### config.mk
export PLATFORM = asap7
export DESIGN_NAME = gng_coef_poly_eval
export DESIGN_NICKNAME = d
export VERILOG_FILES = /design/src/rtl/gng_poly_pkg.sv /design/src/rtl/gng_mul_shift.sv /design/src/rtl/gng_coef_poly_eval.sv
export SDC_FILE = /design/constraint.sdc
export NUM_CORES = 1
export LEC_CHECK = 0
export BUFFER_PORTS_ARGS = -buffer_cell BUFx2_ASAP7_75t_R
export CAP_MARGIN = 25
export CORE_MARGIN = 3
export CORE_UTILIZATION = 60
export CORNER = WC
export CTS_CLUSTER_DIAMETER = 25
export DETAILED_ROUTE_END_ITERATION = 7
export PLACE_DENSITY = 0.8
export SYNTH_ARGS = -nofsm -noshare
export SYNTH_HDL_FRONTEND = slang
export SYNTH_SLANG_ARGS = --single-unit
### constraint.sdc
# times in ps, capacitances in fF
create_clock -name clk -period 1683 [get_ports clk]
set_input_delay 84.15 -clock clk [delete_from_list [all_inputs] [get_ports clk]]
set_output_delay 84.15 -clock clk [all_outputs]
set_load 5 [all_outputs]
### src/rtl/gng_poly_pkg.sv
// Shared widths, derived sizes and output saturation for the coefficient
// polynomial evaluator used in front of the Box-Muller function units.
package gng_poly_pkg;

    localparam int ADDR_W = 7;
    localparam int XB_W   = 11;
    localparam int C2_W   = 18;
    localparam int C1_W   = 18;
    localparam int C0_W   = 21;
    localparam int OUT_W  = 21;

    // First Horner partial sum: one guard bit above the wider coefficient
    localparam int S1_W  = ((C2_W > C1_W) ? C2_W : C1_W) + 1;
    localparam int SUM_W = OUT_W + 1;

    localparam logic signed [OUT_W-1:0] OUT_MAX = {1'b0, {(OUT_W-1){1'b1}}};
    localparam logic signed [OUT_W-1:0] OUT_MIN = {1'b1, {(OUT_W-1){1'b0}}};

    // Clamp the final sum into the signed OUT_W range. The value fits when all
    // bits from the OUT_W sign position upward agree.
    function automatic logic signed [OUT_W-1:0] sat_out(input logic signed [SUM_W-1:0] sum);
        logic [SUM_W-OUT_W:0] top_bits;
        top_bits = sum[SUM_W-1:OUT_W-1];
        if ((top_bits == '0) || (top_bits == '1))
            sat_out = sum[OUT_W-1:0];
        else if (sum[SUM_W-1])
            sat_out = OUT_MIN;
        else
            sat_out = OUT_MAX;
    endfunction

endpackage

### src/rtl/gng_mul_shift.sv
// Signed coefficient times unsigned fraction, floored back to coefficient
// scale by an arithmetic right shift of XB_W bits. Purely combinational.
module gng_mul_shift #(
    parameter int COEF_W = 18,
    parameter int XB_W   = 11
) (
    input  logic signed [COEF_W-1:0] coef,
    input  logic        [XB_W-1:0]   xb,
    output logic signed [COEF_W-1:0] result
);

    logic signed [COEF_W+XB_W:0] prod;
    logic signed [COEF_W+XB_W:0] shifted;
    logic                        unused_high;

    // Zero-extend the fraction so it is treated as a non-negative operand
    assign prod    = coef * $signed({1'b0, xb});
    assign shifted = prod >>> XB_W;

    // |coef * x| < |coef| for x in [0,1), so the floor always fits COEF_W bits
    assign result      = shifted[COEF_W-1:0];
    assign unused_high = ^shifted[COEF_W+XB_W:COEF_W];

endmodule

### src/rtl/gng_coef_poly_eval.sv
// Coefficient ROM requester and 4-stage Horner evaluator of
// y = C2*x^2 + C1*x + C0 with valid/ready handshakes on both sides.
module gng_coef_poly_eval
    import gng_poly_pkg::*;
(
    input  logic              clk,
    input  logic              rst_n,
    input  logic              in_valid,
    output logic              in_ready,
    input  logic [ADDR_W-1:0] in_seg,
    input  logic [XB_W-1:0]   in_xb,
    output logic [ADDR_W-1:0] rom_addr,
    output logic              rom_rd_en,
    input  logic [C2_W-1:0]   rom_coef2,
    input  logic [C1_W-1:0]   rom_coef1,
    input  logic [C0_W-1:0]   rom_coef0,
    output logic              out_valid,
    input  logic              out_ready,
    output logic [OUT_W-1:0]  out_data,
    output logic [15:0]       out_count
);

    logic                     v0_reg, v1_reg, v2_reg, out_valid_reg;
    logic [ADDR_W-1:0]        rom_addr_reg;
    logic [XB_W-1:0]          xb0_reg, xb1_reg;
    logic signed [S1_W-1:0]   s1_reg, t2_reg;
    logic signed [C0_W-1:0]   c0_1_reg, c0_2_reg;
    logic [OUT_W-1:0]         out_data_reg;
    logic [15:0]              out_count_reg;

    logic                     stall;
    logic                     accept;
    logic signed [C2_W-1:0]   t1;
    logic signed [S1_W-1:0]   s1_next;
    logic signed [S1_W-1:0]   t2_next;
    logic signed [SUM_W-1:0]  sum;

    assign stall    = out_valid_reg & ~out_ready;
    assign accept   = in_valid & ~stall;
    assign in_ready = ~stall;

    gng_mul_shift #(.COEF_W(C2_W), .XB_W(XB_W)) u_mul_c2 (
        .coef   ($signed(rom_coef2)),
        .xb     (xb0_reg),
        .result (t1)
    );

    assign s1_next = {{(S1_W-C2_W){t1[C2_W-1]}}, t1}
                   + {{(S1_W-C1_W){rom_coef1[C1_W-1]}}, rom_coef1};

    gng_mul_shift #(.COEF_W(S1_W), .XB_W(XB_W)) u_mul_s1 (
        .coef   (s1_reg),
        .xb     (xb1_reg),
        .result (t2_next)
    );

    assign sum = {{(SUM_W-S1_W){t2_reg[S1_W-1]}}, t2_reg}
               + {{(SUM_W-C0_W){c0_2_reg[C0_W-1]}}, c0_2_reg};

    // The whole pipeline, ROM request included, freezes on stall so the
    // combinational ROM outputs stay valid for the sample parked in S0.
    always_ff @(posedge clk) begin
        if (!rst_n) begin
            v0_reg        <= 1'b0;
            v1_reg        <= 1'b0;
            v2_reg        <= 1'b0;
            out_valid_reg <= 1'b0;
            rom_addr_reg  <= '0;
            xb0_reg       <= '0;
            xb1_reg       <= '0;
            s1_reg        <= '0;
            t2_reg        <= '0;
            c0_1_reg      <= '0;
            c0_2_reg      <= '0;
            out_data_reg  <= '0;
        end else if (!stall) begin
            v0_reg <= accept;
            if (accept) begin
                rom_addr_reg <= in_seg;
                xb0_reg      <= in_xb;
            end

            v1_reg <= v0_reg;
            if (v0_reg) begin
                s1_reg   <= s1_next;
                xb1_reg  <= xb0_reg;
                c0_1_reg <= $signed(rom_coef0);
            end

            v2_reg <= v1_reg;
            if (v1_reg) begin
                t2_reg   <= t2_next;
                c0_2_reg <= c0_1_reg;
            end

            out_valid_reg <= v2_reg;
            if (v2_reg)
                out_data_reg <= sat_out(sum);
        end
    end

    always_ff @(posedge clk) begin
        if (!rst_n)
            out_count_reg <= '0;
        else if (out_valid_reg && out_ready)
            out_count_reg <= out_count_reg + 16'd1;
    end

    assign rom_addr  = rom_addr_reg;
    assign rom_rd_en = v0_reg;
    assign out_valid = out_valid_reg;
    assign out_data  = out_data_reg;
    assign out_count = out_count_reg;

endmodule

After elaboration in Yosys (flattened, before gate mapping)
Index checks and enable logic that the tools add are counted.
{ "op_classes": {"bitwise": 4, "mul": 2, "reduce_logical": 7, "n_mux": 2, "n_addsub": 3, "eq_ne": 1} }
{ "ops": {"columns": ["cell", "n"], "rows": [
  ["two-way mux 21 bit", 2],
  ["multiplier 19 x 12 -> 30 bit", 1],
  ["multiplier 18 x 12 -> 29 bit", 1],
  ["adder 19 x 21 -> 22 bit", 1],
  ["adder 18 x 18 -> 19 bit", 1],
  ["adder 16 x 1 -> 16 bit (second input constant)", 1],
  ["AND reduction 2 bit", 4],
  ["AND 1 bit", 2],
  ["equality test 2 bit (second input constant)", 1],
  ["logical NOT 2 bit", 1],
  ["NOT 1 bit", 2],
  ["logical AND 1 bit", 1],
  ["logical OR 1 bit", 1]
]} }
{ "totals": {"reg_bits": 150, "wordCells": 32, "out_inout_bits": 47} }

Logic depth before layout (Yosys ltp)
Gate-level depths: netlist of run 1.
{ "logic_depth": {"word_depth": 5, "ltp_mapped": 32, "depth_no_buf": 30} }

Cells and area by module
From an unflattened synthesis of run 1, not the netlist that was laid out.
{ "hier_totals": {"cells_unflattened": 3108, "area_unflattened_um2": 342.324} }
{ "modules_own_cells": {"columns": ["mod", "area_per_inst_um2", "instances", "cells_per_inst"], "rows": [
  ["gng_coef_poly_eval", 128.668, 1, 1065],
  ["gng_mul_shift at u_mul_c2", 107.528, 1, 1021],
  ["gng_mul_shift at u_mul_s1", 106.128, 1, 1022]
]} }

Worst setup path before layout of run 1
OpenSTA, ideal clock, no wires.
{ "synth_timing": {"path_kind": "register to register", "startpoint": "reg xb0_reg[3]", "endpoint": "reg s1_reg[18]", "setup_ps": 30.0, "t_required_ps": 1653.0, "path_slack_ps": 107.0, "synth_period_minus_slack_ps": 1576.0, "stages_incl_launch_ff": 32, "t_arrival_ps": 1545.9, "path_cell_list": "DFFHQNx1 > INVx1 > BUFx2 > BUFx2 > NAND2x1 > FAx1 > FAx1 > INVx1 > FAx1 > INVx1 > FAx1 > INVx1 > FAx1 > XOR2x2 > INVx1 > OR3x1 > AO21x1 > AND2x2 > XNOR2x2 > NAND2x1 > FAx1 > AND2x2 > OA21x2 > AO21x1 > OR3x1 > MAJx2 > OA211x2 > AO221x1 > AO221x1 > AO21x1 > NAND3x1 > AND4x1"} }
{ "synth_between": {"elab_chain_cells": 2} }
{ "synth_rtl": {"columns": ["item", "line_no", "source"], "rows": [
  ["start: declaration", "gng_coef_poly_eval.sv:25", "logic [XB_W-1:0] xb0_reg, xb1_reg;"],
  ["start signal: assignment", "gng_coef_poly_eval.sv:80", "xb0_reg <= in_xb;"],
  ["multiplier 18 x 12 -> 29 bit", "gng_mul_shift.sv:17", "assign prod = coef * $signed({1'b0, xb});"],
  ["adder 18 x 18 -> 19 bit", "gng_coef_poly_eval.sv:49", "+ {{(S1_W-C1_W){rom_coef1[C1_W-1]}}, rom_coef1};"],
  ["end signal: assignment", "gng_coef_poly_eval.sv:85", "s1_reg <= s1_next;"],
  ["end: declaration", "gng_coef_poly_eval.sv:26", "logic signed [S1_W-1:0] s1_reg, t2_reg;"]
]} }
Every way passes these cells.
A chain may end at the register's enable or synchronous reset.

Final worst setup path of run 1
{ "layout_timing": {"startpoint": "reg xb0_reg[4]", "endpoint": "reg s1_reg[18]"} }
The elaborated chain is that of the path after synthesis.

==> results of run 1 <==
logic make-up after synthesis:
logic type | Yosys count | synth area share, %
buffers and inverters | 948 | 14.7
AND/OR/NAND/NOR | 893 | 23.9
adder cells (fa/ha/maj) | 417 | 23.6
AO/OA/AOI/OAI | 385 | 13.3
XOR/XNOR | 238 | 11.4
flip-flops | 150 | 13.1
metal layers:
layer,up-vias,wire (um),track usage [%]
M1,8271,-,-
M6,2,0,0
M7,-,0,0
M5,4,270,2.48
M3,1425,3740,21.6
M4,156,709,2.15
M2,12800,2070,19.3
where the power goes:
group          switching, mW  internal [mW]  leakage (nW)
clock network         0.0438         0.0650           158
logic                  0.362          0.340          3560
registers             0.0192         0.0954           405
total                  0.425          0.500          4130
cell usage in the layout, fill, tap and decap left out, drive strengths merged, types with 87 or more instances in the layout:
cell type / count
DFFHQN: 150
NAND2: 186
INV: 694
OA211: 146
NOR2: 240
AND2: 209
BUF: 181
FA: 331
AO21: 91
XNOR2: 151
XOR2: 87
how the worst min path moves through the flow:
| stage | start | endpoint | slack, ps | depth (start not counted) |
|---|---|---|---|---|
| 5_1_grt | rom_coef0[19] | c0_1_reg[19] | 5 | 2 |
| 4_1_cts | in_xb[0] | xb0_reg[0] | 6 | 2 |
| 3_5_place_dp | out_count[12] | out_count[12] | 104 | 2 |
| 6_report | rom_coef0[19] | c0_1_reg[19] | 10 | 2 |
| 3_3_place_gp | out_count[14] | out_count[14] | 102 | 2 |
| 2_1_floorplan | out_count[14] | out_count[14] | 99 | 2 |
worst max-delay path, stage by stage (launching register included):
cell and delay [ps]:
DFFHQNx1 109, INVx1 74, AND2x2 49, FAx1 101
OR3x1 74, INVx1 31, FAx1 106, NOR2x1 38
FAx1 143, AO21x1 69, AO21x1 48, AO21x1 46
AO21x1 36, AND2x2 30, XNOR2x2 44, NAND2x1 23
FAx1 56, AND2x2 56, OA21x2 37, AO21x1 34
OR3x1 53, MAJx2 49, OA211x2 49, AO221x1 62
AO221x1 54, AO21x1 49, NAND3x1 29, AND4x1 47
layout make-up:
cell class,count,area (sq um)
multi-input cells,1933,241
fillers,2644,206
flip-flops and latches,150,43.8
clock buffers,20,6.02
clock inverters,12,2.64
well taps,172,5.02
repair buffers,161,11.9
inverters,688,30.2
stage by stage:
step / instances / setup WS, ps
final: 3136 / 54.8
after CTS: 3135 / 62.6
after floorplan: 3031 / 107
after global placement: 3103 / 110
after global routing: 3136 / 1.74
after detailed placement: 3103 / 74.9
synthesized netlist by cell type, types with 2 or more instances:
cell      count  area, sq um
AND2x2      208         18.2
AND3x1       58         5.07
AND4x1       22         2.25
AND5x1        5        0.583
AO211x2       3        0.700
AO21x1       91         7.96
AO221x1      12         1.75
AO22x1        6        0.787
AO31x2        5         1.17
AO32x1        5        0.583
AOI211x1      8         1.40
AOI21x1      27         3.15
AOI221x1      2        0.408
AOI22x1       2        0.292
BUFx2       257         18.7
BUFx6f        2        0.292
DFFHQNx1    150         43.7
FAx1        331         67.6
INVx1       686         30.0
INVx2         2        0.117
MAJx2        86         11.3
NAND2x1     186         16.3
NAND3x1       7         1.12
NOR2x1      240         21.0
NOR3x1        5        0.802
OA211x2     146         17.0
OA21x2       48         4.90
OA221x2       2        0.467
OA22x2        5        0.729
OA31x2        4        0.875
OAI21x1      14         1.63
OAI22x1       3        0.437
OR2x2        84         7.35
OR3x1        56         4.90
OR4x1        18         1.84
OR5x1         2        0.233
XNOR2x2     150         24.1
XOR2x2       87         14.0
repair_timing:
item / CTS / global route
endpoints found under the hold margin: 0 / 0
setup endpoints to repair: 0 / 2
setup buffers: 0 / 1
gates resized for setup: 0 / 1
==> results.yml, run 1 <==
run_status:
  status: "finished, final reports clean"
routing:
  drt-pass1-iter-count: 4
  routed_wl_um: 6780
  dr.first_iter.drc_count: 601
  routed_via_density: 7.21
  wire_per_inst_um: 2.16
  drtAntennaViolNets: 0
  detailroute.via_count: 22600
  drc: 0
cts:
  hold_buffers: 0
  cts_tree: "done"
  cts.path.max_buffers: 2
  cts_buffers: 17
  cts.sinks: 150
  cts.clk_slew.worst_paths_ps: 21
  ctsHtreeMaxLevel: 4
  clock_latency_ps: 120
  cts-root-buf: "BUFx8"
critical_path:
  r2r-start: "xb0_reg[4]"
  cp.arrival_ps: 1719
  end_kind: "flip-flop"
  cp_max_fo: 9
  required_ps: 1774
  worstReg2RegEnd: "s1_reg[18]"
  crit_end: "s1_reg[18]"
  cp-start-kind: "flip-flop"
  crit_start: "xb0_reg[4]"
  r2r_setup_slack_ps: 55
  criticalPathCategory: "flip-flop to flip-flop"
  rr_worst_depth: 27
sta:
  finalHoldViolCount: 0
  setup_violations: 0
  fmax_mhz: 614
  period_minus_slack_ps: 1628
  hold_slack_ps: 9.84
  finalCritPeriodShare_pct: 96.7
  relSlewSlack_pct: 18.7
  fin_skew_ps: 11.5
  finalMaxSlewViolations: 0
  rsz0062_at_grt: "false"
  finalSetupTns_ps: 0
  worst_pin_slew_ps: 260
global_routing:
  grt_max_degree: 60
  grt_pass1_wl_um: 11000
  overflow: 0
  grt_use_total_pct: 9.49
  grt_pass1_vias: 22000
finish:
  fin_util_pct: 62.4
  final_area_sq_um: 341
  final_nets: 3361
  drive_above_1_share_pct: 34.9
  areaGrowthSynthToFinish_pct: 1.95
  antenna_cells: 0
power_and_ir_drop:
  peakVddDrop_v: 0.00166
  power.total_uw: 930
  power_density_nw_per_um2: 2730
  leakage_nw: 4130
die:
  ioPinCount: 126
  die_width_um: 29.6
  initial_core_util_pct: 61.2
  die_y_um: 29.6
  die_area_sq_um: 877
  num_rows: 86
  coreArea_sq_um: 547
place:
  dp_hpwl_um: 5680
  placed_cell_area_sq_um: 332
  io_buffer_count: 125
  place_congestion: 0.593
synthesis:
  syn_area_per_cell_sq_um: 0.110
  yosys_most_used_dff: "DFFHQNx1"
  syn_area_sq_um: 334
  synthArstFlopShare_pct: 0
  yosys_warnings: 1
  syn_nets: 3441
  ys_types: 44
  ys_seq_area_share_pct: 13.1
  synth-seq-cells: 150
  syn_inst: 3031
hold_path:
  hp-class: "input pin to flip-flop"
job:
  max-cap-violations: 0
Note: power is estimated with default switching activity, not from simulation.
==> run 2: changes to the inputs <==
- CORE_UTILIZATION: 60 -> 30
- PLACE_DENSITY: 0.8 -> unset
==> run 2 against run 1 <==
  * First-iteration DRC count down 12%
  * Combinational power about the same
  * Total power up 0.99%
  * Flip-flop and latch count unchanged
  * Global-route usage down 4.1 points
  * Sequential power about the same
  * Die area up 77%
  * Sequential share of layout area down 0.23 points
  * Worst setup slack worse by 0.79 ps
  * Critical path depth up 1
==> results.yml, run 2 (synthesis gave the netlist of run 1 again) <==
run_status:
  status: "finished, final reports clean"
finish:
  final_cell_mix: "INVx1, FAx1, NOR2x1"
  antenna_cells: 0
  final_nets: 3391
  seqCellArea_sq_um: 43.9
  multiInputGateArea_sq_um: 241
  stdcell_count: 3299
  areaGrowthSynthToFinish_pct: 3.90
  final_common_cell: "INVx1"
  drive_above_1_share_pct: 35.6
  fillerInstances: 5161
critical_path:
  cpMostUsedCell: "AO21x1"
  r2r-start: "xb0_reg[3]"
  cp.arrival_ps: 1720
  cp_slowest_stage_delay_ps: 135
  rr_worst_depth: 28
  r2r_setup_slack_ps: 54
  criticalPathCategory: "flip-flop to flip-flop"
  end_kind: "flip-flop"
  cp-start-kind: "flip-flop"
  required_ps: 1774
  worstReg2RegEnd: "s1_reg[18]"
  cp_max_fo: 8
  cp_slowest_cell: "FAx1"
power_and_ir_drop:
  power_density_nw_per_um2: 2700
  leakage_nw: 4180
  seqPwrFrac_pct: 12.2
  internal-power_uw: 513
  peakVddDrop_v: 0.00182
  combPwrFrac_pct: 75.1
  swShare_pct: 45.0
  pwr-share-clk_pct: 12.7
  switching_power_uw: 422
sta:
  finalHoldViolCount: 0
  rsz0062_at_grt: "false"
  worst_pin_slew_ps: 255
  period_minus_slack_ps: 1629
  finalSetupTns_ps: 0
  fmax_mhz: 614
  relSlewSlack_pct: 20.4
  setup_violations: 0
  finalMaxSlewViolations: 0
  finalCritPeriodShare_pct: 96.8
  fin_skew_ps: 15.4
cts:
  cts.sinks: 150
  cts_tree: "done"
  cts.path.max_buffers: 2
  ctsHtreeMaxLevel: 4
  cts-root-buf: "BUFx8"
  clock_latency_ps: 123
  cts.clk_slew.worst_paths_ps: 20
  cts_buffers: 17
hold_path:
  hold_path_end: "rom_addr[5]"
  hp-class: "input pin to flip-flop"
  hold_depth: 2
  hp-start: "in_seg[5]"
global_routing:
  grt_use_total_pct: 5.41
  grt_max_degree: 71
  grt_pass1_vias: 20700
  overflow: 0
  use_m3_pct: 10.3
  use_m2_pct: 13.0
  m4_usage_pct: 1.93
  grt_pass1_wl_um: 11000
  top_usage_layer: "M2"
routing:
  drt-pass1-iter-count: 4
  routed_wl_um: 6910
  drtAntennaViolNets: 0
  detailroute.via_count: 22100
  dr.first_iter.drc_count: 527
  wire_per_inst_um: 2.09
  routed_via_density: 6.71
  drc: 0
place:
  io_buffer_count: 125
  dp_hpwl_um: 5740
  place_congestion: 0.572
  dp_cells: 3245
die:
  die_width_um: 39.4
  num_rows: 122
  initial_core_util_pct: 30.5
  ioPinCount: 126
  die_area_sq_um: 1550
  coreArea_sq_um: 1100
  die_y_um: 39.4
job:
  max-cap-violations: 0
-- run 2: cell types whose count changed in the layout (fill, tap and decap cells not counted), sizes merged --
cell and delta:
BUF +32, CKINVDC -2, INV -1
-- run 2: worst max path at each step --
| stage | from | to | slack (ps) |
|---|---|---|---|
| after detailed placement | xb0_reg[4] | s1_reg[18] | 58 |
| final | xb0_reg[3] | s1_reg[18] | 54 |
| after global routing | xb0_reg[3] | s1_reg[18] | 1 |
| after CTS | xb0_reg[4] | s1_reg[18] | 55 |
| after floorplan | xb0_reg[3] | s1_reg[18] | 107 |
| after global placement | xb0_reg[4] | s1_reg[18] | 66 |
-- run 2: repair_timing --
item / CTS / global route
setup buffers: 0 / 2
setup endpoints to repair: 0 / 1
hold endpoints to repair: 21 / 0
resized for setup: 0 / 0
hold buffers: 21 / 0
-- run 2: stage by stage --
stage	utilization [%]	hold WS (ps)	area, sq um	power [mW]	setup WS, ps
2_1_floorplan	-	99.3	334	0.763	107
3_3_place_gp	30.7	103	337	0.820	66.2
3_5_place_dp	30.7	103	337	0.823	58.3
4_1_cts	31.6	6.26	347	0.943	55.3
5_1_grt	31.7	7.57	347	0.984	1.49
6_report	31.7	17.9	347	0.939	54.0
-- run 2: layer usage --
| layer | routed length, um | vias up |
|---|---|---|
| M7 | 0 | - |
| M6 | 0 | 0 |
| M5 | 164 | 0 |
| M4 | 746 | 78 |
| M3 | 3230 | 986 |
| M2 | 2760 | 12700 |
| M1 | - | 8327 |
-- run 2: critical path: cells and delay by family (launching register included) --
family	cells	cell delay (ps)
flip-flops	1	106
buffers and inverters	3	139
AO/OA/AOI/OAI	10	482
XOR/XNOR	1	44
adder cells (fa/ha/maj)	5	440
AND/OR/NAND/NOR	9	387
-- run 2: area by class of cell --
class	count	share of cell area [%]
inverters	688	8.67
clock inverters	9	0.541
clock buffers	22	2.06
repair buffers	191	4.04
well taps	306	2.57
flip-flops and latches	150	12.6
multi-input cells	1933	69.5
-- run 2: power by group through the flow --
stage               combinational [mW]  sequential (mW)  clock [mW]
finish                           0.705            0.114       0.119
CTS                              0.707            0.114       0.122
detailed placement               0.706            0.117           0
global route                     0.744            0.115       0.125
global placement                 0.703            0.117           0
floorplan                        0.658            0.105           0
==> run 3: changes to the inputs <==
- PLACE_DENSITY: unset -> 0.55
==> run 3 against run 2 <==
  * Sequential share of layout area is essentially flat
  * First-iteration DRC count shrank 13%
  * Combinational power about the same
  * Critical path depth is 1 higher
  * Die area is the same
  * Clock power is essentially flat
  * Count of clock-buffer cells in the layout down 3
  * Hold slack got worse by 5.6 ps
  * Largest power group unchanged
  * Utilization grew 0.090 points
  * Wire length rose by 4.2%
  * Cell count decreased by 0.18%
==> results.yml, run 3 (synthesis gave the netlist of run 1 again) <==
sta:
  hold_slack_ps: 12.3
  worst_pin_slew_ps: 295
  fin_skew_ps: 13.9
  relSlewSlack_pct: 7.96
  finalMaxSlewViolations: 0
  finalHoldViolCount: 0
  finalCritPeriodShare_pct: 95.7
  period_minus_slack_ps: 1610
  finalSetupTns_ps: 0
  rsz0062_at_grt: "false"
  setup_violations: 0
  fmax_mhz: 621
critical_path:
  cp-start-kind: "flip-flop"
  rr_worst_depth: 29
  criticalPathCategory: "flip-flop to flip-flop"
  cp_slowest_stage_delay_ps: 96
  cpMostUsedCell: "FAx1"
  cp_slowest_cell: "FAx1"
  cp_max_fo: 10
  required_ps: 1777
  r2r-start: "xb0_reg[4]"
  worstReg2RegEnd: "s1_reg[18]"
  r2r_setup_slack_ps: 73
  cp.arrival_ps: 1704
  crit_start: "xb0_reg[4]"
  end_kind: "flip-flop"
global_routing:
  grt_pass1_vias: 20900
  grt_pass1_wl_um: 11400
  grt_use_total_pct: 5.62
  overflow: 0
  grt_max_degree: 102
hold_path:
  hp-start: "rom_coef0[6]"
  hold_path_end: "c0_1_reg[6]"
  hp-class: "input pin to flip-flop"
  hold_depth: 2
die:
  num_rows: 122
  die_y_um: 39.4
  die_area_sq_um: 1550
  initial_core_util_pct: 30.5
  die_width_um: 39.4
  coreArea_sq_um: 1100
  ioPinCount: 126
run_status:
  status: "finished, final reports clean"
routing:
  dr.first_iter.drc_count: 460
  detailroute.via_count: 22200
  drt-pass1-iter-count: 4
  drtAntennaViolNets: 0
  wire_per_inst_um: 2.19
  routed_wl_um: 7200
  routed_via_density: 6.73
  drc: 0
cts:
  clock_latency_ps: 122
  cts_tree: "done"
  cts.path.max_buffers: 2
  cts.clk_slew.worst_paths_ps: 22
  cts_buffers: 17
  ctsHtreeMaxLevel: 4
  cts-root-buf: "BUFx8"
  cts.sinks: 150
place:
  dp_hpwl_um: 5910
  dp_cells: 3244
  io_buffer_count: 125
  place_congestion: 0.579
power_and_ir_drop:
  swShare_pct: 45.5
  switching_power_uw: 426
  peakVddDrop_v: 0.00146
  power.total_uw: 935
  seqPwrFrac_pct: 12.4
  combPwrFrac_pct: 75.1
  pwr-share-clk_pct: 12.5
  internal-power_uw: 505
  power_density_nw_per_um2: 2680
  leakage_nw: 4170
finish:
  final_cell_mix: "INVx1, FAx1, NOR2x1"
  fillerInstances: 5323
  final_common_cell: "INVx1"
  antenna_cells: 0
  drive_above_1_share_pct: 35.5
  stdcell_count: 3293
  areaGrowthSynthToFinish_pct: 4.19
  fin_util_pct: 31.8
  final_nets: 3384
job:
  max-cap-violations: 0
## run 3: changes by cell type in the layout (fill, tap and decap cells not counted), moves of 2 or more
cell          previous run  this run
BUFx3                    3         8
CKINVDCx9p33             0         2
BUFx24                   4         2
BUFx2                  186       174
INVx6                    2         0
CKINVDCx8                1         4
CKINVDCx5p33             0         2
## run 3: cell type report
class,count,area (sq um),area share (%)
clock inverter,13,4.24,1.22
tap,306,8.92,2.56
inverter,688,30.2,8.65
clock buffer,19,6.18,1.77
timing repair buffer,184,13.6,3.91
multi-input combinational,1933,241,69.3
sequential,150,43.9,12.6
## run 3: how the worst max path moves through the flow
stage / end / slack (ps) / depth (start not counted)
6_report: s1_reg[18] / 73 / 29
5_1_grt: s1_reg[18] / 3 / 29
4_1_cts: s1_reg[18] / 35 / 28
3_5_place_dp: s1_reg[18] / 45 / 28
3_3_place_gp: s1_reg[18] / 64 / 28
2_1_floorplan: s1_reg[18] / 107 / 31
## run 3: layer usage
metal | GRT usage (%) | wire [um] | vias up
M7 | 0.0249 | 3 | -
M6 | 0 | 0 | 2
M5 | 0.775 | 115 | 2
M4 | 2.11 | 682 | 71
M3 | 10.7 | 3360 | 905
M2 | 13.7 | 3040 | 12900
M1 | - | - | 8310
## run 3: critical path, delay by kind of cell (launching register included)
kind / cells / cell delay (ps)
compound gates: 8 / 373
xor+xnor: 2 / 119
fa+ha+maj: 7 / 509
buf+inv: 6 / 268
flops: 1 / 80
simple gates: 6 / 229
## run 3: repair_timing
action | 4_1_cts | 5_1_grt
setup endpoints to repair | 0 | 3
resized for setup | 0 | 1
setup buffers | 0 | 2
hold endpoints to repair | 15 | 0
hold buffers | 15 | 0
## run 3: stage by stage
stage / instance area, sq um / worst slack, ps
detailed placement: 337 / 45.4
CTS: 348 / 34.8
floorplan: 334 / 107
global route: 348 / 3.38
finish: 348 / 73.1
global placement: 337 / 63.8
## run 3: power groups by stage
stage	clock [mW]	sequential (mW)	combinational, mW
floorplan	0	0.105	0.658
global placement	0	0.119	0.702
detailed placement	0	0.119	0.704
CTS	0.119	0.116	0.705
global route	0.122	0.117	0.740
finish	0.117	0.116	0.702
